`config.mk`:
```
export PLATFORM = ihp-sg13g2
export DESIGN_NAME = hbus_arbiter_flat
export DESIGN_NICKNAME = d
export VERILOG_FILES = /design/src/rtl/hbus_pkg.sv /design/src/rtl/hbus_arbiter_if.sv /design/src/rtl/hbus_rr_pick.sv /design/src/rtl/hbus_arbiter.sv /design/src/flat_wrapper.sv
export SDC_FILE = /design/constraint.sdc
export NUM_CORES = 1
export LEC_CHECK = 0
export BUFFER_PORTS_ARGS = -buffer_cell sg13g2_buf_2
export CORE_ASPECT_RATIO = 0.7
export CORE_UTILIZATION = 34
export CTS_BUF_LIST = sg13g2_buf_4
export CTS_CLUSTER_SIZE = 7
export DETAILED_ROUTE_END_ITERATION = 10
export PLACE_DENSITY = 0.92
export RECOVER_POWER = 25
export SLEW_MARGIN = 20
export SYNTH_ARGS = -nofsm -noshare
export SYNTH_HDL_FRONTEND = slang
export SYNTH_SLANG_ARGS = --single-unit
```
`constraint.sdc`:
```
create_clock -name clk90 -period 2.4 [get_ports clk90]
set_input_delay 0.12 -clock clk90 [delete_from_list [all_inputs] [get_ports clk90]]
set_output_delay 0.12 -clock clk90 [all_outputs]
set_load 0.01 [all_outputs]
```
`src/rtl/hbus_pkg.sv`:
```
// Shared constants for the HyperBus two-port arbiter: port count, one-hot state
// encodings and the write-mask width helper.
package hbus_pkg;

  localparam int unsigned N_PORTS = 2;
  localparam int unsigned STATE_W = 4;

  localparam logic [STATE_W-1:0] ST_IDLE    = 4'b0001;
  localparam logic [STATE_W-1:0] ST_HOLD    = 4'b0010;
  localparam logic [STATE_W-1:0] ST_RELEASE = 4'b0100;
  localparam logic [STATE_W-1:0] ST_ERR     = 4'b1000;

  // Mask covers one bit per data byte plus one extra control bit.
  function automatic int unsigned mask_width(input int unsigned w);
    return (2 * w) / 8 + 1;
  endfunction

endpackage

```
`src/rtl/hbus_arbiter_if.sv`:
```
// One HyperBus request channel. The requester (or the arbiter towards the
// controller) uses the master modport; the side that serves it uses slave.
interface hbus_arbiter_if
  import hbus_pkg::*;
#(
  parameter int unsigned WIDTH       = 8,
  parameter int unsigned ADDR_LENGTH = 32
) ();

  localparam int unsigned DW = 2 * WIDTH;
  localparam int unsigned MW = mask_width(WIDTH);

  logic [ADDR_LENGTH-1:0] adr;
  logic [DW-1:0]          wdat;
  logic [MW-1:0]          mask;
  logic                   reg_space;
  logic                   rrq;
  logic                   wrq;

  logic [DW-1:0]          rdat;
  logic                   ready;
  logic                   valid;
  logic                   busy;
  logic                   gnt;
  logic                   err;
  logic                   timeout;

  modport master (
    output adr, wdat, mask, reg_space, rrq, wrq,
    input  rdat, ready, valid, busy, err
  );

  modport slave (
    input  adr, wdat, mask, reg_space, rrq, wrq,
    output rdat, ready, valid, gnt, err, timeout
  );

endinterface

```
`src/rtl/hbus_rr_pick.sv`:
```
// Two-requester round-robin picker; on contention the port not granted last wins.
module hbus_rr_pick
  import hbus_pkg::*;
(
  input  logic [N_PORTS-1:0] req_i,
  input  logic               last_i,
  output logic [N_PORTS-1:0] gnt_c_o
);

  always_comb begin
    gnt_c_o = '0;
    case (req_i)
      2'b01:   gnt_c_o = 2'b01;
      2'b10:   gnt_c_o = 2'b10;
      2'b11:   gnt_c_o = last_i ? 2'b01 : 2'b10;
      default: gnt_c_o = '0;
    endcase
  end

endmodule

```
`src/rtl/hbus_arbiter.sv`:
```
// Two-port arbiter in front of a single HyperBus controller.
// Optional request watchdog enabled by defining HBUS_ARB_WATCHDOG_EN.
module hbus_arbiter
  import hbus_pkg::*;
#(
  parameter int unsigned WIDTH       = 8,
  parameter int unsigned ADDR_LENGTH = 32,
  parameter int unsigned TIMEOUT     = 1024
) (
  input  logic           clk90,
  input  logic           rst,
  hbus_arbiter_if.slave  m0,
  hbus_arbiter_if.slave  m1,
  hbus_arbiter_if.master c
);

  localparam int unsigned DW = 2 * WIDTH;
  localparam int unsigned MW = mask_width(WIDTH);

  logic [STATE_W-1:0]     state_q, state_d;
  logic [N_PORTS-1:0]     gnt_q, gnt_d;
  logic                   last_q, last_d;
  logic                   err_q, err_d;

  logic [N_PORTS-1:0]     rrq_c, wrq_c, req_c, pick_c, blk_c, tmo_c;
  logic                   sel_c, cur_rrq_c, cur_wrq_c, hold_c, wd_fire_c;
  logic [ADDR_LENGTH-1:0] adr_c;
  logic [DW-1:0]          wdat_c;
  logic [MW-1:0]          mask_c;
  logic                   reg_space_c;

  assign rrq_c  = {m1.rrq, m0.rrq};
  assign wrq_c  = {m1.wrq, m0.wrq};
  assign req_c  = (rrq_c | wrq_c) & ~blk_c;
  assign hold_c = (state_q == ST_HOLD);
  assign sel_c  = gnt_q[1];

  hbus_rr_pick u_pick (
    .req_i   (req_c),
    .last_i  (last_q),
    .gnt_c_o (pick_c)
  );

  // Request bus follows the granted port.
  always_comb begin
    adr_c       = m0.adr;
    wdat_c      = m0.wdat;
    mask_c      = m0.mask;
    reg_space_c = m0.reg_space;
    cur_rrq_c   = m0.rrq;
    cur_wrq_c   = m0.wrq;
    if (sel_c) begin
      adr_c       = m1.adr;
      wdat_c      = m1.wdat;
      mask_c      = m1.mask;
      reg_space_c = m1.reg_space;
      cur_rrq_c   = m1.rrq;
      cur_wrq_c   = m1.wrq;
    end
  end

  assign c.adr       = adr_c;
  assign c.wdat      = wdat_c;
  assign c.mask      = mask_c;
  assign c.reg_space = reg_space_c;
  // A port raising both strobes gets a read.
  assign c.rrq       = hold_c & cur_rrq_c;
  assign c.wrq       = hold_c & cur_wrq_c & ~cur_rrq_c;

  // Next-state logic; a controller error overrides every state.
  always_comb begin
    state_d = state_q;
    gnt_d   = gnt_q;
    last_d  = last_q;
    err_d   = err_q;
    case (state_q)
      ST_IDLE: begin
        if (|pick_c) begin
          state_d = ST_HOLD;
          gnt_d   = pick_c;
          last_d  = pick_c[1];
        end
      end
      ST_HOLD: begin
        if ((!cur_rrq_c && !cur_wrq_c) || wd_fire_c) begin
          state_d = ST_RELEASE;
        end
      end
      ST_RELEASE: begin
        if (!c.busy) begin
          state_d = ST_IDLE;
          gnt_d   = '0;
        end
      end
      ST_ERR: begin
        gnt_d = '0;
      end
      default: begin
        state_d = ST_IDLE;
        gnt_d   = '0;
      end
    endcase
    if (c.err) begin
      state_d = ST_ERR;
      gnt_d   = '0;
      err_d   = 1'b1;
    end
  end

  always_ff @(posedge clk90 or posedge rst) begin
    if (rst) begin
      state_q <= ST_IDLE;
      gnt_q   <= '0;
      last_q  <= 1'b1;
      err_q   <= 1'b0;
    end else begin
      state_q <= state_d;
      gnt_q   <= gnt_d;
      last_q  <= last_d;
      err_q   <= err_d;
    end
  end

`ifdef HBUS_ARB_WATCHDOG_EN
  localparam int unsigned CNT_W = $clog2(TIMEOUT + 1);

  logic [CNT_W-1:0]   cnt_q, cnt_d;
  logic [N_PORTS-1:0] blk_q, blk_d;
  logic [N_PORTS-1:0] tmo_q, tmo_d;
  logic               idle_beat_c;

  assign idle_beat_c = hold_c && !c.ready && !c.valid;
  assign wd_fire_c   = idle_beat_c && (cnt_q == CNT_W'(TIMEOUT - 1));

  // Silent-cycle counter, per-port block flags and the one-cycle timeout pulse.
  always_comb begin
    cnt_d = '0;
    blk_d = blk_q;
    tmo_d = '0;
    if (idle_beat_c && !wd_fire_c) begin
      cnt_d = cnt_q + CNT_W'(1);
    end
    for (int n = 0; n < int'(N_PORTS); n++) begin
      if (!rrq_c[n] && !wrq_c[n]) begin
        blk_d[n] = 1'b0;
      end
      if (wd_fire_c && gnt_q[n]) begin
        blk_d[n] = 1'b1;
        tmo_d[n] = 1'b1;
      end
    end
  end

  always_ff @(posedge clk90 or posedge rst) begin
    if (rst) begin
      cnt_q <= '0;
      blk_q <= '0;
      tmo_q <= '0;
    end else begin
      cnt_q <= cnt_d;
      blk_q <= blk_d;
      tmo_q <= tmo_d;
    end
  end

  assign blk_c = blk_q;
  assign tmo_c = tmo_q;
`else
  logic unused_timeout_cfg;

  assign wd_fire_c          = 1'b0;
  assign blk_c              = '0;
  assign tmo_c              = '0;
  assign unused_timeout_cfg = ^TIMEOUT;
`endif

  // Requester-side status: ready/valid reach only the granted port.
  assign m0.gnt     = gnt_q[0];
  assign m0.ready   = c.ready & gnt_q[0];
  assign m0.valid   = c.valid & gnt_q[0];
  assign m0.rdat    = c.rdat;
  assign m0.err     = err_q;
  assign m0.timeout = tmo_c[0];

  assign m1.gnt     = gnt_q[1];
  assign m1.ready   = c.ready & gnt_q[1];
  assign m1.valid   = c.valid & gnt_q[1];
  assign m1.rdat    = c.rdat;
  assign m1.err     = err_q;
  assign m1.timeout = tmo_c[1];

endmodule

```
`src/flat_wrapper.sv`:
```
// flat-port wrapper written by rule: the top's interface ports become plain ports
module hbus_arbiter_flat import hbus_pkg::*;
#(
  parameter int unsigned WIDTH       = 8,
  parameter int unsigned ADDR_LENGTH = 32,
  parameter int unsigned TIMEOUT     = 1024
)
  (clk90, rst, m0_adr, m0_wdat, m0_mask, m0_reg_space, m0_rrq, m0_wrq, m0_rdat, m0_ready, m0_valid, m0_gnt, m0_err, m0_timeout, m1_adr, m1_wdat, m1_mask, m1_reg_space, m1_rrq, m1_wrq, m1_rdat, m1_ready, m1_valid, m1_gnt, m1_err, m1_timeout, c_adr, c_wdat, c_mask, c_reg_space, c_rrq, c_wrq, c_rdat, c_ready, c_valid, c_busy, c_err);
  hbus_arbiter_if #(.WIDTH(WIDTH), .ADDR_LENGTH(ADDR_LENGTH)) m0_i ();
  hbus_arbiter_if #(.WIDTH(WIDTH), .ADDR_LENGTH(ADDR_LENGTH)) m1_i ();
  hbus_arbiter_if #(.WIDTH(WIDTH), .ADDR_LENGTH(ADDR_LENGTH)) c_i ();
  input  logic clk90;
  input  logic rst;
  input wire logic [$bits(m0_i.adr)-1:0] m0_adr;
  input wire logic [$bits(m0_i.wdat)-1:0] m0_wdat;
  input wire logic [$bits(m0_i.mask)-1:0] m0_mask;
  input wire logic [$bits(m0_i.reg_space)-1:0] m0_reg_space;
  input wire logic [$bits(m0_i.rrq)-1:0] m0_rrq;
  input wire logic [$bits(m0_i.wrq)-1:0] m0_wrq;
  output wire logic [$bits(m0_i.rdat)-1:0] m0_rdat;
  output wire logic [$bits(m0_i.ready)-1:0] m0_ready;
  output wire logic [$bits(m0_i.valid)-1:0] m0_valid;
  output wire logic [$bits(m0_i.gnt)-1:0] m0_gnt;
  output wire logic [$bits(m0_i.err)-1:0] m0_err;
  output wire logic [$bits(m0_i.timeout)-1:0] m0_timeout;
  input wire logic [$bits(m1_i.adr)-1:0] m1_adr;
  input wire logic [$bits(m1_i.wdat)-1:0] m1_wdat;
  input wire logic [$bits(m1_i.mask)-1:0] m1_mask;
  input wire logic [$bits(m1_i.reg_space)-1:0] m1_reg_space;
  input wire logic [$bits(m1_i.rrq)-1:0] m1_rrq;
  input wire logic [$bits(m1_i.wrq)-1:0] m1_wrq;
  output wire logic [$bits(m1_i.rdat)-1:0] m1_rdat;
  output wire logic [$bits(m1_i.ready)-1:0] m1_ready;
  output wire logic [$bits(m1_i.valid)-1:0] m1_valid;
  output wire logic [$bits(m1_i.gnt)-1:0] m1_gnt;
  output wire logic [$bits(m1_i.err)-1:0] m1_err;
  output wire logic [$bits(m1_i.timeout)-1:0] m1_timeout;
  output wire logic [$bits(c_i.adr)-1:0] c_adr;
  output wire logic [$bits(c_i.wdat)-1:0] c_wdat;
  output wire logic [$bits(c_i.mask)-1:0] c_mask;
  output wire logic [$bits(c_i.reg_space)-1:0] c_reg_space;
  output wire logic [$bits(c_i.rrq)-1:0] c_rrq;
  output wire logic [$bits(c_i.wrq)-1:0] c_wrq;
  input wire logic [$bits(c_i.rdat)-1:0] c_rdat;
  input wire logic [$bits(c_i.ready)-1:0] c_ready;
  input wire logic [$bits(c_i.valid)-1:0] c_valid;
  input wire logic [$bits(c_i.busy)-1:0] c_busy;
  input wire logic [$bits(c_i.err)-1:0] c_err;
  assign m0_i.adr = m0_adr;
  assign m0_i.wdat = m0_wdat;
  assign m0_i.mask = m0_mask;
  assign m0_i.reg_space = m0_reg_space;
  assign m0_i.rrq = m0_rrq;
  assign m0_i.wrq = m0_wrq;
  assign m0_rdat = m0_i.rdat;
  assign m0_ready = m0_i.ready;
  assign m0_valid = m0_i.valid;
  assign m0_gnt = m0_i.gnt;
  assign m0_err = m0_i.err;
  assign m0_timeout = m0_i.timeout;
  assign m1_i.adr = m1_adr;
  assign m1_i.wdat = m1_wdat;
  assign m1_i.mask = m1_mask;
  assign m1_i.reg_space = m1_reg_space;
  assign m1_i.rrq = m1_rrq;
  assign m1_i.wrq = m1_wrq;
  assign m1_rdat = m1_i.rdat;
  assign m1_ready = m1_i.ready;
  assign m1_valid = m1_i.valid;
  assign m1_gnt = m1_i.gnt;
  assign m1_err = m1_i.err;
  assign m1_timeout = m1_i.timeout;
  assign c_adr = c_i.adr;
  assign c_wdat = c_i.wdat;
  assign c_mask = c_i.mask;
  assign c_reg_space = c_i.reg_space;
  assign c_rrq = c_i.rrq;
  assign c_wrq = c_i.wrq;
  assign c_i.rdat = c_rdat;
  assign c_i.ready = c_ready;
  assign c_i.valid = c_valid;
  assign c_i.busy = c_busy;
  assign c_i.err = c_err;
  hbus_arbiter #(.WIDTH(WIDTH), .ADDR_LENGTH(ADDR_LENGTH), .TIMEOUT(TIMEOUT)) u_core (.clk90(clk90), .rst(rst), .m0(m0_i), .m1(m1_i), .c(c_i));
endmodule
```
# Word level (Yosys, flattened, before mapping)

Cells that the tools add are included.

Add/subtract/negate cells: 0
$mul: 0
Divide/modulo/power cells: 0
Order comparisons: 0
Equality and inequality tests: 12
Shift operators: 0
Multiplexer cells: 17
Bitwise gates (word level): 9
Reduce and logical (&&, ||, !) cells: 7

Operators with widths:

| cell                                                                    | count |
|---|---|
| 32-bit 2-to-1 mux                                                       | 1 |
| 16-bit 2-to-1 mux                                                       | 1 |
| 4-bit 2-to-1 mux                                                        | 4 |
| 4-bit one-hot mux with 4 select lines                                   | 1 |
| 2-bit one-hot mux with 3 select lines                                   | 2 |
| 2-bit 2-to-1 mux                                                        | 4 |
| 1-bit AND                                                               | 7 |
| 3-bit inequality test, second input constant                            | 2 |
| 2-bit equality test, second input constant                              | 2 |
| 4-bit by 1-bit equality test with 1-bit output, second input constant   | 1 |
| 4-bit by 2-bit equality test with 1-bit output, second input constant   | 1 |
| 4-bit by 3-bit equality test with 1-bit output, second input constant   | 1 |
| 4-bit equality test, second input constant                              | 1 |
| 2-bit inequality test, second input constant                            | 2 |
| 4-bit AND reduction                                                     | 1 |
| 1-bit 2-to-1 mux                                                        | 3 |
| 3-bit 2-to-1 mux                                                        | 1 |
| 3-bit by 2-bit inequality test with 1-bit output, second input constant | 1 |
| 3-bit AND reduction                                                     | 1 |
| 2-bit by 1-bit equality test with 1-bit output, second input constant   | 1 |
| 1-bit zero test                                                         | 2 |
| 2-bit OR                                                                | 1 |
| 2-bit AND reduction                                                     | 1 |
| 2-bit OR reduction                                                      | 1 |
| other kinds (2)                                                         | 2 |

Flip-flop bits (word level): 8
Latch bits: 0
Memory bits (writable): 0
ROM bits: 0
Input bits: 130
Output and inout port bits: 96
Word-level logic and storage cells: 49
Memories: 0

# Longest topological paths before layout

Gate-level depths: netlist of run 1.

Depth in word-level cells: 7
Depth in mapped cells: 5
Gate-level depth less buffers: 4

# Cells and area by module

Synthesis of run 1 repeated with hierarchy kept, for this count alone.

Cells, all modules: 157
Area total of the unflattened synthesis: 2182.6 µm²

Modules (own cells, without submodules):

| module       | times used | cells an instance | area each (µm²) | sequential area each (µm²) |
|---|---|---|---|---|
| hbus_arbiter | 1          | 153               | 2150.0          | 391.9 |
| hbus_rr_pick | 1          | 4                 | 32.7            | 0.0 |

# Least setup slack after synthesis of run 1

No wires, ideal clock.

Path type: reg-to-reg
From: register u_core.state_q[1]
To: register u_core.state_q[1]
Setup time: 0.127 ns
Arrival: 0.687 ns
Required time: 2.273 ns
Path slack: 1.586 ns
Cell stages (with the launch flop): 5
Path buffers: 0
Path through: dfrbpq_1 > nor4_2 > nand2b_2 > a21o_1 > a22oi_1

Cells in the longest elaborated chain, start to end: 3
Elaborated cells on any way between the ends: 11
Those cells by class: eq/ne: 8; mux: 2; reduce/logical: 1

RTL lines:

| item                                                                         | RTL line            | RTL |
|---|---|---|
| start, declared                                                              | hbus_arbiter.sv:20  | `logic [STATE_W-1:0] state_q, state_d;` |
| start signal, assigned                                                       | hbus_arbiter.sv:117 | `state_q <= state_d;` |
| 4-bit by 2-bit equality test with 1-bit output, or another cell as far along | hbus_arbiter.sv:76  | `case (state_q)` |
| 3-bit inequality test (no source line), or another cell as far along         | n/a                 |  |
| 4-bit AND reduction (no source line) or 4-bit 2-to-1 mux (tied branches)     | n/a                 |  |

Parallel ways exist; a longest one is shown, timed or not.
A chain may end at the register's enable or synchronous reset.

# Worst setup path after layout of run 1

From: register u_core.gnt_q[1]
To: output c_wdat[6]

Cells in the longest elaborated chain, start to end: 1

RTL lines:

| item                   | RTL line            | RTL |
|---|---|---|
| start, declared        | hbus_arbiter.sv:21  | `logic [N_PORTS-1:0] gnt_q, gnt_d;` |
| start signal, assigned | hbus_arbiter.sv:118 | `gnt_q <= gnt_d;` |
| 16-bit 2-to-1 mux      | hbus_arbiter.sv:52  | `if (sel_c) begin` |
| end, declared          | flat_wrapper.sv:39  | `output wire logic [$bits(c_i.wdat)-1:0] c_wdat;` |

Every way passes these cells.

==> results of run 1 <==
## flip-flops by register name (all words and copies together), names as in the netlist
signal,flops
u_core.state_q,4
u_core.gnt_q,2
u_core.last_q,1
u_core.m0.err,1
## power groups by stage
stage               clock network (mW)  registers [mW]  logic (mW)
floorplan                            0           0.201      0.0907
global placement                     0           0.203       0.179
detailed placement                   0           0.203       0.185
CTS                             0.0762           0.202       0.186
global route                    0.0816           0.203       0.200
finish                          0.0755           0.202       0.185
## per-stage QoR
step	utilization	hold WS (ns)	power [mW]	setup WS, ns
after global routing	0.584	0.125	0.484	0.834
final	0.584	0.116	0.462	0.916
after floorplan	-	0.173	0.292	1.59
after detailed placement	0.577	0.240	0.389	1.11
after global placement	0.577	0.240	0.382	1.15
after CTS	0.584	0.118	0.464	0.917
## kinds of logic (layout without fill, tap and decap cells)
kind of cell,Yosys count,count (layout),synth area share
other,1,2,0.00336
buffers and inverters,45,190,0.155
AND/OR/NAND/NOR,30,30,0.136
flip-flops,8,8,0.182
AO/OA/AOI/OAI,16,16,0.0790
multiplexers,53,53,0.445
## synthesized netlist by cell type, types with 2 or more instances
| cell type | n | area (um2) |
|---|---|---|
| a22oi_1 | 2 | 21.7 |
| dfrbpq_1 | 8 | 392 |
| inv_1 | 3 | 16.3 |
| buf_2 | 7 | 63.5 |
| a21o_1 | 6 | 76.2 |
| a21oi_1 | 6 | 54.4 |
| nor2b_1 | 4 | 36.3 |
| buf_1 | 35 | 254 |
| or4_1 | 2 | 29.0 |
| o21ai_1 | 2 | 18.1 |
| mux2_1 | 53 | 962 |
| nor2_1 | 5 | 36.3 |
| or2_1 | 2 | 18.1 |
| nand2_1 | 5 | 36.3 |
| and2_1 | 4 | 36.3 |
## critical path, stage by stage (launching register included)
cell and delay (ns):
dfrbpq_1 0.27, buf_2 0.19, buf_1 0.22, buf_1 0.23
mux2_1 0.20, buf_2 0.09
## cell usage in the layout (no fill, tap or decap), types with 2 or more instances in the layout
cell / synthesis / routed
nor2_1: 5 / 5
a21o_1: 6 / 6
buf_2: 7 / 176
nor2b_1: 4 / 4
and2_1: 4 / 4
nand2_1: 5 / 5
tielo: 1 / 2
buf_1: 35 / 8
or4_1: 2 / 2
buf_4: 0 / 3
mux2_1: 53 / 53
or2_1: 2 / 2
a21oi_1: 6 / 6
o21ai_1: 2 / 2
dfrbpq_1: 8 / 8
a22oi_1: 2 / 2
inv_1: 3 / 3
## layer usage
| metal | global-route usage | vias up |
|---|---|---|
| Metal5 | 0 | - |
| Metal4 | 0.000709 | 0 |
| Metal3 | 0.143 | 21 |
| Metal2 | 0.235 | 671 |
| Metal1 | - | 794 |
## area by class of cell
cell class | instances | share of cell area
timing repair buffer | 184 | 0.466
multi-input combinational | 99 | 0.402
sequential | 8 | 0.110
inverter | 3 | 0.00460
tie | 2 | 0.00409
clock buffer | 3 | 0.0123
## how the worst min path moves through the flow
stage	startpoint	end	slack, ns	depth (start not counted)
floorplan	c_err	u_core.state_q[2]$_DFFE_PP0P_	0.17	1
global placement	c_rdat[11]	m1_rdat[11]	0.24	0
detailed placement	c_rdat[11]	m1_rdat[11]	0.24	0
CTS	c_err	u_core.state_q[2]$_DFFE_PP0P_	0.12	2
global route	c_err	u_core.state_q[2]$_DFFE_PP0P_	0.13	2
finish	c_err	u_core.state_q[2]$_DFFE_PP0P_	0.12	2
==> results.txt, run 1 <==
- The flow ran to the end, and the final reports show no timing, DRC or antenna violations.
* Cell Pwr Density: around 130 nW/um2
* Final setup fails: 0
* Total of warnings raised by yosys: 1
- Die X: about 130 um
- The share of total power dissipated in combinational logic is 0.401.
* Placed cell area: 3500 um2
- Die height: 102 um
- Among all flip-flop cells after synthesis, the most frequent one is dfrbpq_1.
* Final layout net count: 431
- The final route contains 1486 vias.
- Maximum clock skew at final layout: 0.0000794 ns
- For this run, the total global-route usage over all layers was measured as 0.0915.
- RR Startpoint: u_core.state_q[1]$_DFFE_PP0P_
- Top-Level Pins: 226
- The first detailed-routing pass ran for 4 iterations.
- Summed over all failing endpoints, the final setup total negative slack is 0 ns.
- Entering global routing, the biggest net connects 9 pins.
* Fillers: 336
* Number of instances resized during post-cts repair: 0
- The first global-routing pass estimated 13.3 mm of wire.
* CTS Root Cell: buf_4
* Ratio of routed vias to standard cells: between 4 and 5
- In this run the worst setup path begins at u_core.gnt_q[1]$_DFFE_PP0P_.
* Proportion of synthesized chip area in sequential cells: 0.182
- The number of antenna diodes in the final layout is 0.
- Startpoint Class: flop
- Sequential power share: 0.436
- Measured in cells, the most critical reg-to-reg path has a length of 4.
- Req. time, crit path: 2.28 ns
* DRC: 0
- The synthesized design contains 8 register bits.
* Inserted Clock Buffers: 3
- Fmax achieved: 0.674 GHz
* End of the worst register-to-register path: u_core.state_q[1]$_DFFE_PP0P_
* HPWL Detailed: ~8.5 mm
* Post-Layout Inst Area: 3550 um2
- Start-to-end type of the worst setup path: flop to output port
- Once placement completed, the tool counted placed cells totaling 296.
- Uppermost layer routed: Metal4
- Initial Util: 0.355
* Power Internal: 0.351 mW
- Worst-skew pair later-pin latency: 0.16 ns
- Slew of the pin with the lowest slew margin: 0.244 ns
- Of the total power, the share spent switching nets is 0.240.
* Count of inserted tapcells: 0
- Hold-fix buffer count after cts: 0
- Of the total power, the clock network draws 0.163.
- The worst setup path is captured at an output port.
- Clock transition at the register clock pins on the worst setup and hold paths after CTS: 0.03 ns
- The total area inside the core boundary comes to slightly above 6000 um2.
- Final worst path period share: 0.618
- The critical path ends at c_wdat[6].
- Final count of hold timing violations: 0
- Data arrival time of the critical path: 1.36 ns
- Port buffering added 175 buffers.
- Summing all multi-input logic gate instances after layout gives 1430 um2.
* Metal4 routed wirelength: 86 um
* TritonCTS Sinks: 8
* Max-slew headroom: 0.903
- Of all nets on the critical path, the largest fanout is 8.
* Area of the die: roughly 13000 um2
- Crit path time final: 1.48 ns
- From synthesis to final layout, the design area changed by 64.3%.
* Syn Inst Count: 153
- Max-fanout violation count: 0
* Post-Synthesis Cell Area: 2160 um2
* Metal3 WL post-DR: 4.03 mm
* Final Wtd Congestion: roughly 0.63
- Antenna violations before repair: 0
* Switching power summed over all nets: 0.111 mW
* RSZ-0062 raised after global routing: false
- Count of antenna-violating nets left after detailed routing: 0
- Max-capacitance violation count: 0
- For this block, the initial DRC count from the detailed router was 63.
* Share of post-route cells with drive strength above 1: 0.612
- Counting along the longest clock path gives a buffer depth of 2.
* Area occupied by registers: 392 um2
* Final Max Tran Viols: 0
- For this run the aggregate overflow at the end of global routing stands at 0.
- Via count of the first global-routing pass: 1645
- After synthesis, the netlist uses 24 different library cells.
- After detailed routing, the average wire length per cell comes to ~31 um.
* CTS H-tree lvls: 1
* Routed wire length: 9.26 mm
- For flop-to-flop paths, the worst setup slack is 1.45 ns.
* Setup fix buffers added after clock tree synthesis: 0
- Class of the worst hold path: input pin to flop
- For this block, wires on Metal2 add up to around 5.1 mm.
* Final Instance Count excl. Fillers: 299
* Max rail drop VDD: 2.17 mV
* Mapped Avg Cell Area: 14.1 um2
- Number of standard-cell rows in the floorplan: 17
- TritonCTS built the clock tree.
- Standby leakage power: 185 nW
Power figures use the tool's default switching activity.
==> inputs of run 2 (changes only) <==
Settings changed: CORE_UTILIZATION 34 to 28, PLACE_DENSITY 0.92 to 0.81.
Clock period 2.4 ns to 1.2 ns, I/O delays scaled along.
==> results.txt, run 2 (synthesized netlist as in run 1, its figures left out) <==
* Clock transition at the register clock pins on the worst setup and hold paths after CTS: 0.04 ns
- The number of antenna diodes in the final layout is 0.
- STA classifies the critical path startpoint as a flop.
- Crit Path Max Fanout: 8
- Routed wire length: 9.14 mm
* Inserted Clock Buffers: 3
- Req. time, crit path: 1.14 ns
- Most common cell after layout, fill and taps aside: buf_2
* Start point of the worst hold path: c_err
* Final setup fails: 0
- Dividing the detail-routed wire length by the instance count gives 30.5 um.
* Overall global routing resource usage: 0.0763
- Total area of multi-input combinational cells: 1430 um2
- Data arrives at the worst endpoint at 1.02 ns.
- The count of nets left with antenna violations once routing finished came out at 0.
- Entering global routing, the biggest net connects 9 pins.
- The HPWL after detailed placement is 8.31 mm.
- RSZ-0062 raised after global routing: false
- Maximum clock skew at final layout: 0.00502 ns
- The max-fanout violation count is 0.
- The hold violation total from the final report came to 0.
* Maximum count of clock buffers along a single path: 2
- Max rail drop VDD: 3.01 mV
* Top-Level Pins: ~230
- Once layout is complete, the cells apart from fillers number 300.
* Area occupied by registers: 392 um2
- The initial antenna violation count was 0.
* Violation count after the first detailed-routing iteration: 35
- Commonest cells after routing, fill and taps aside: buf_2 (181), mux2_1 (53), dfrbpq_1 (8)
- The worst setup path is of the flop to output port kind.
* Class of the worst hold path: input pin to flop
- Critical Path End Type: output port
- Global routing finished with a remaining overflow of 0.
- Total power: between 0.9 and 1 mW
* Fmax achieved: 0.929 GHz
- CTS Root Cell: buf_4
- For flop-to-flop paths, the worst setup slack is around 0.26 ns.
- Number of buffers inserted by port buffering: 175
* Die X: 140 um
- After detailed routing, the number of remaining DRC violations is 0.
- Final design utilization: 0.479
- The floorplan has 19 rows.
- Max-slew headroom: 0.909
- Capture point of the worst path: c_adr[10]
- Worst-skew pair later-pin latency: between 0.15 and 0.2 ns
- Die height: 108 um
* Standby leakage power: 269 nW
- Setup total negative slack on the finished layout was measured at 0 ns.
- The final number of max-transition violations came to 0.
* Cell Pwr Density: 258 nW/um2
- Post-route worst hold slack: 0.0537 ns
- Dividing the detail-routed via count by the number of cells gives 4.93.
* Crit path launch: u_core.gnt_q[1]$_DFFE_PP0P_
- Area growth syn-to-layout: 66.9%
- Final Wtd Congestion: 0.613
- The register with the most flip-flops in the layout has 4 of them.
- Setup fix buffers added after clock tree synthesis: 0
- The first global-routing pass estimated between 10 and 15 mm of wire.
* Via count of the first global-routing pass: 1637
* Via count: approximately 1500
- Final worst path period share: 0.897
* Core Area: approximately 7500 um2
- For this configuration, the core starts out at a cell density of 0.287.
- The worst register-to-register path begins at u_core.state_q[3]$_DFFE_PP0P_.
* TritonCTS clock tree: done
- The endpoint identified for the worst register-to-register timing path is u_core.state_q[1]$_DFFE_PP0P_.
* Largest registers ranked by flip-flop count: u_core.state_q: 4 flops, u_core.gnt_q: 2 flops
* Number of instances resized during post-cts repair: 0
- Fillers: 471
- Counting tap cells, the placed design contains a total of between 200 and 300 instances.
- For the pin with the worst max-slew slack, the measured transition is 0.228 ns.
* Crit path time final: around 1.1 ns
* Area of the die: 15200 um2
- In the final layout, the share of cells above drive strength 1 is 0.637.
- DRT Pass-1 Iters: 4
- During tapcell insertion the tool placed 0 well taps.
- The clock drives 8 sinks.
* Register with the most flip-flops: u_core.state_q
- Register-to-Register Path Depth: 4
- After clock tree synthesis, the flow added hold-fix buffers numbering 0.
- CTS built an H-tree with a depth of 1.
- Outcome: complete, no violations
- Max-capacitance violation count: 0
- The net count of the finished layout is 432.
-- run 2: cell count changes in the layout (fill, tap and decap cells not counted), sizes merged --
| cell | delta |
|---|---|
| buf | +1 |
-- run 2: power by group --
| group | switching [mW] | internal [mW] |
|---|---|---|
| sequential | 0.0210 | 0.385 |
| combinational | 0.142 | 0.228 |
| clock | 0.0620 | 0.0914 |
| total | 0.225 | 0.704 |
-- run 2: per-stage QoR --
stage,instance area (um2),worst slack (ns)
CTS,3600,0.0915
floorplan,2170,0.386
global route,3600,0.0352
detailed placement,3560,0.274
global placement,3560,0.295
finish,3600,0.124
-- run 2: layer usage --
layer	routed length (um)	vias up	part of all wire	GRT usage
Metal5	0	-	0	0
Metal4	67	0	0.0073	0.00211
Metal3	4010	25	0.44	0.121
Metal2	5060	659	0.55	0.191
Metal1	-	796	-	-
-- run 2: worst min-delay path by stage --
stage                                          to  slack (ns)  cells after the start
floorplan           u_core.state_q[2]$_DFFE_PP0P_        0.11                      1
global placement                       m1_rdat[7]        0.12                      0
detailed placement                     m1_rdat[7]        0.12                      0
CTS                 u_core.state_q[2]$_DFFE_PP0P_        0.06                      2
global route        u_core.state_q[2]$_DFFE_PP0P_        0.06                      2
finish              u_core.state_q[2]$_DFFE_PP0P_        0.05                      2
-- run 2: critical path: stages, from the launching register on --
cell and delay, ns:
dfrbpq_1 0.29, buf_8 0.13, buf_2 0.14, mux2_1 0.20, buf_2 0.09
-- run 2: area by class of cell --
class                           count  area share
Timing Repair Buffer              185       0.475
Multi-Input combinational cell     99       0.396
Clock buffer                        3      0.0121
Tie cell                            2     0.00403
Inverter                            3     0.00453
Sequential cell                     8       0.109
==> inputs of run 3 (changes only) <==
Settings changed: BUFFER_PORTS_ARGS -buffer_cell sg13g2_buf_2 to -buffer_cell sg13g2_buf_4.
==> results.txt, run 3 (synthesized netlist as in run 1, its figures left out) <==
* Violation count after the first detailed-routing iteration: 55
* Fraction of Metal4 tracks used by global routing: 0.00211
- The library cells used most frequently in the layout, excluding fill and tap cells, are buf_4 (178), mux2_1 (53), dfrbpq_1 (8).
* Register with the most flip-flops: u_core.state_q
- The worst setup path is of the flop to output port kind.
- For this run, the total global-route usage over all layers was measured as 0.0811.
* HPWL Detailed: approximately 8.8 mm
- Row generation in the floorplan step produced 19 rows.
* Req. time, crit path: about 1.1 ns
- Between clock sinks in the finished design, the worst skew comes to between 0.0015 and 0.002 ns.
- Area of the die: ~15000 um2
- Maximum count of clock buffers along a single path: 2
* Cells after DPL: 298
- Critical Path End Type: output port
* Worst-skew pair later-pin latency: 0.16 ns
- The flow ran to the end, and the final reports show no timing, DRC or antenna violations.
* Initial Util: 0.287
- The clock net in this run drives a total of 8 sinks.
- Cell Pwr Density: 231 nW/um2
- Largest registers ranked by flip-flop count: u_core.state_q: 4 flops, u_core.gnt_q: 2 flops
- After detailed routing, the average wire length per cell comes to approximately 31 um.
- Global-route track usage on Metal3: 0.139
- Max rail drop VDD: about 1.6 mV
- Final Max Tran Viols: 0
- In this run the count of I/O pins placed on the die edge is 226.
* Number of buffers inserted by port buffering: 175
- Startpoint Class: flop
- Data arrival time of the critical path: ~1.1 ns
- DRT Pass-1 Iters: 4
- Final worst path period share: 0.926
* Sum Neg Setup Slack: 0 ns
- Compared with the post-synthesis result, the final layout area differs by 110%.
* Routed wire length: 9.36 mm
- Measured against its own limit, the worst slew margin works out to 0.908.
* Pin count of the biggest net entering global routing: 9
- Standby leakage power: around 240 nW
* GR Util Metal2: 0.189
- Timing would allow up to roughly 0.90 GHz.
- Count of inserted tapcells: 0
- The finished layout holds 301 standard cells, fillers aside.
- The number of setup buffers added after CTS is 0.
- The max-fanout violation count came to 0.
- Timing analysis after detailed placement gives a worst setup slack of 0.262 ns.
* Max-capacitance violation count: 0
- TritonCTS built the clock tree.
- RSZ-0062 raised after global routing: false
* Fillers: 397
* Number of antenna cells inserted: 0
* Die height: 108 um
- In this run the number of H-tree levels came out at 1.
* Final count of hold timing violations: 0
- After clock tree synthesis, the flow added hold-fix buffers numbering 0.
- Of all nets on the critical path, the largest fanout is 8.
- Final setup fails: 0
- Clock transition at the register clock pins on the worst setup and hold paths after CTS: 0.03 ns
- In the post-route analysis, the smallest setup slack over all paths is 0.0883 ns.
* Grt ovf: 0
- Final Wtd Congestion: slightly above 0.6
- Most Used Layer, Global Route: Metal2
- The routed design could run at a clock period as short as 1.11 ns.
- Via count: 1443
* Antenna violations before repair: 0
- In this run the standard cell core region covers approximately 7500 um2.
* Slew of the pin with the lowest slew margin: 0.232 ns
* Via count of the first global-routing pass: 1670
- The number of cells on the worst reg-to-reg path is 3.
- The number of gates resized after CTS was 0.
- Ratio of routed vias to standard cells: 4.79
* CTS Root Cell: buf_4
* Die X: between 100 and 150 um
- Inserted Clock Buffers: 3
* Share of post-route cells with drive strength above 1: 0.618
* Largest register FFs: 4
- Class of the worst hold path: input pin to flop
* Count of antenna-violating nets left after detailed routing: 0
- Wire length of the first global-routing pass: 13.5 mm
* Most common cell after layout, fill and taps aside: buf_4
- Final layout net count: 433
* Cells on Worst Hold Path: 2
* DRC: 0
-- run 3: changes by cell type in the layout (fill, tap and decap cells not counted) --
| cell | before | now |
|---|---|---|
| buf_2 | 181 | 3 |
| buf_4 | 4 | 178 |
| buf_1 | 1 | 7 |
| buf_8 | 2 | 1 |
-- run 3: worst max-delay path, cell delays in order, from the launching register on --
cell and delay, ns:
dfrbpq_1 0.26, buf_8 0.12, buf_1 0.21, mux2_1 0.21, buf_4 0.08
-- run 3: final timing paths --
| check | start | to | slack [ns] |
|---|---|---|---|
| max | u_core.gnt_q[1]$_DFFE_PP0P_ | c_reg_space | 0.09 |
| max reg2reg | u_core.state_q[1]$_DFFE_PP0P_ | u_core.gnt_q[1]$_DFFE_PP0P_ | 0.29 |
| min | c_err | u_core.state_q[2]$_DFFE_PP0P_ | 0.04 |
| min in group asynchronous | rst | u_core.state_q[3]$_DFFE_PP0P_ | 0.28 |
| min reg2reg | u_core.m0.err$_DFFE_PP0P_ | u_core.m0.err$_DFFE_PP0P_ | 0.35 |
| max in group asynchronous | rst | u_core.gnt_q[0]$_DFFE_PP0P_ | 0.90 |
-- run 3: layer usage --
layer,up-vias,routed length (um)
Metal1,799,-
Metal2,627,4840
Metal3,17,4450
Metal4,0,74
Metal5,-,0
-- run 3: final cells by class --
cell class,instances,area [um2],share of cell area
inverter,3,16.3,0.00360
multi-input combinational,99,1430,0.315
clock buffer,3,43.5,0.00960
tie,2,14.5,0.00320
timing repair buffer,186,2640,0.583
sequential,8,392,0.0864
-- run 3: metrics by stage --
stage | hold WS (ns) | utilization | cell area, um2 | power [mW]
finish | 0.0406 | 0.603 | 4530 | 1.05
global route | 0.0386 | 0.603 | 4530 | 1.10
CTS | 0.0364 | 0.603 | 4530 | 1.06
detailed placement | 0.120 | 0.598 | 4490 | 0.906
global placement | 0.120 | 0.598 | 4490 | 0.897
floorplan | 0.113 | - | 2170 | 0.583
-- run 3: report_power, final --
part	total [mW]	internal, mW	switching, mW
sequential	0.404	0.385	0.0188
combinational	0.494	0.349	0.145
clock	0.148	0.0912	0.0568
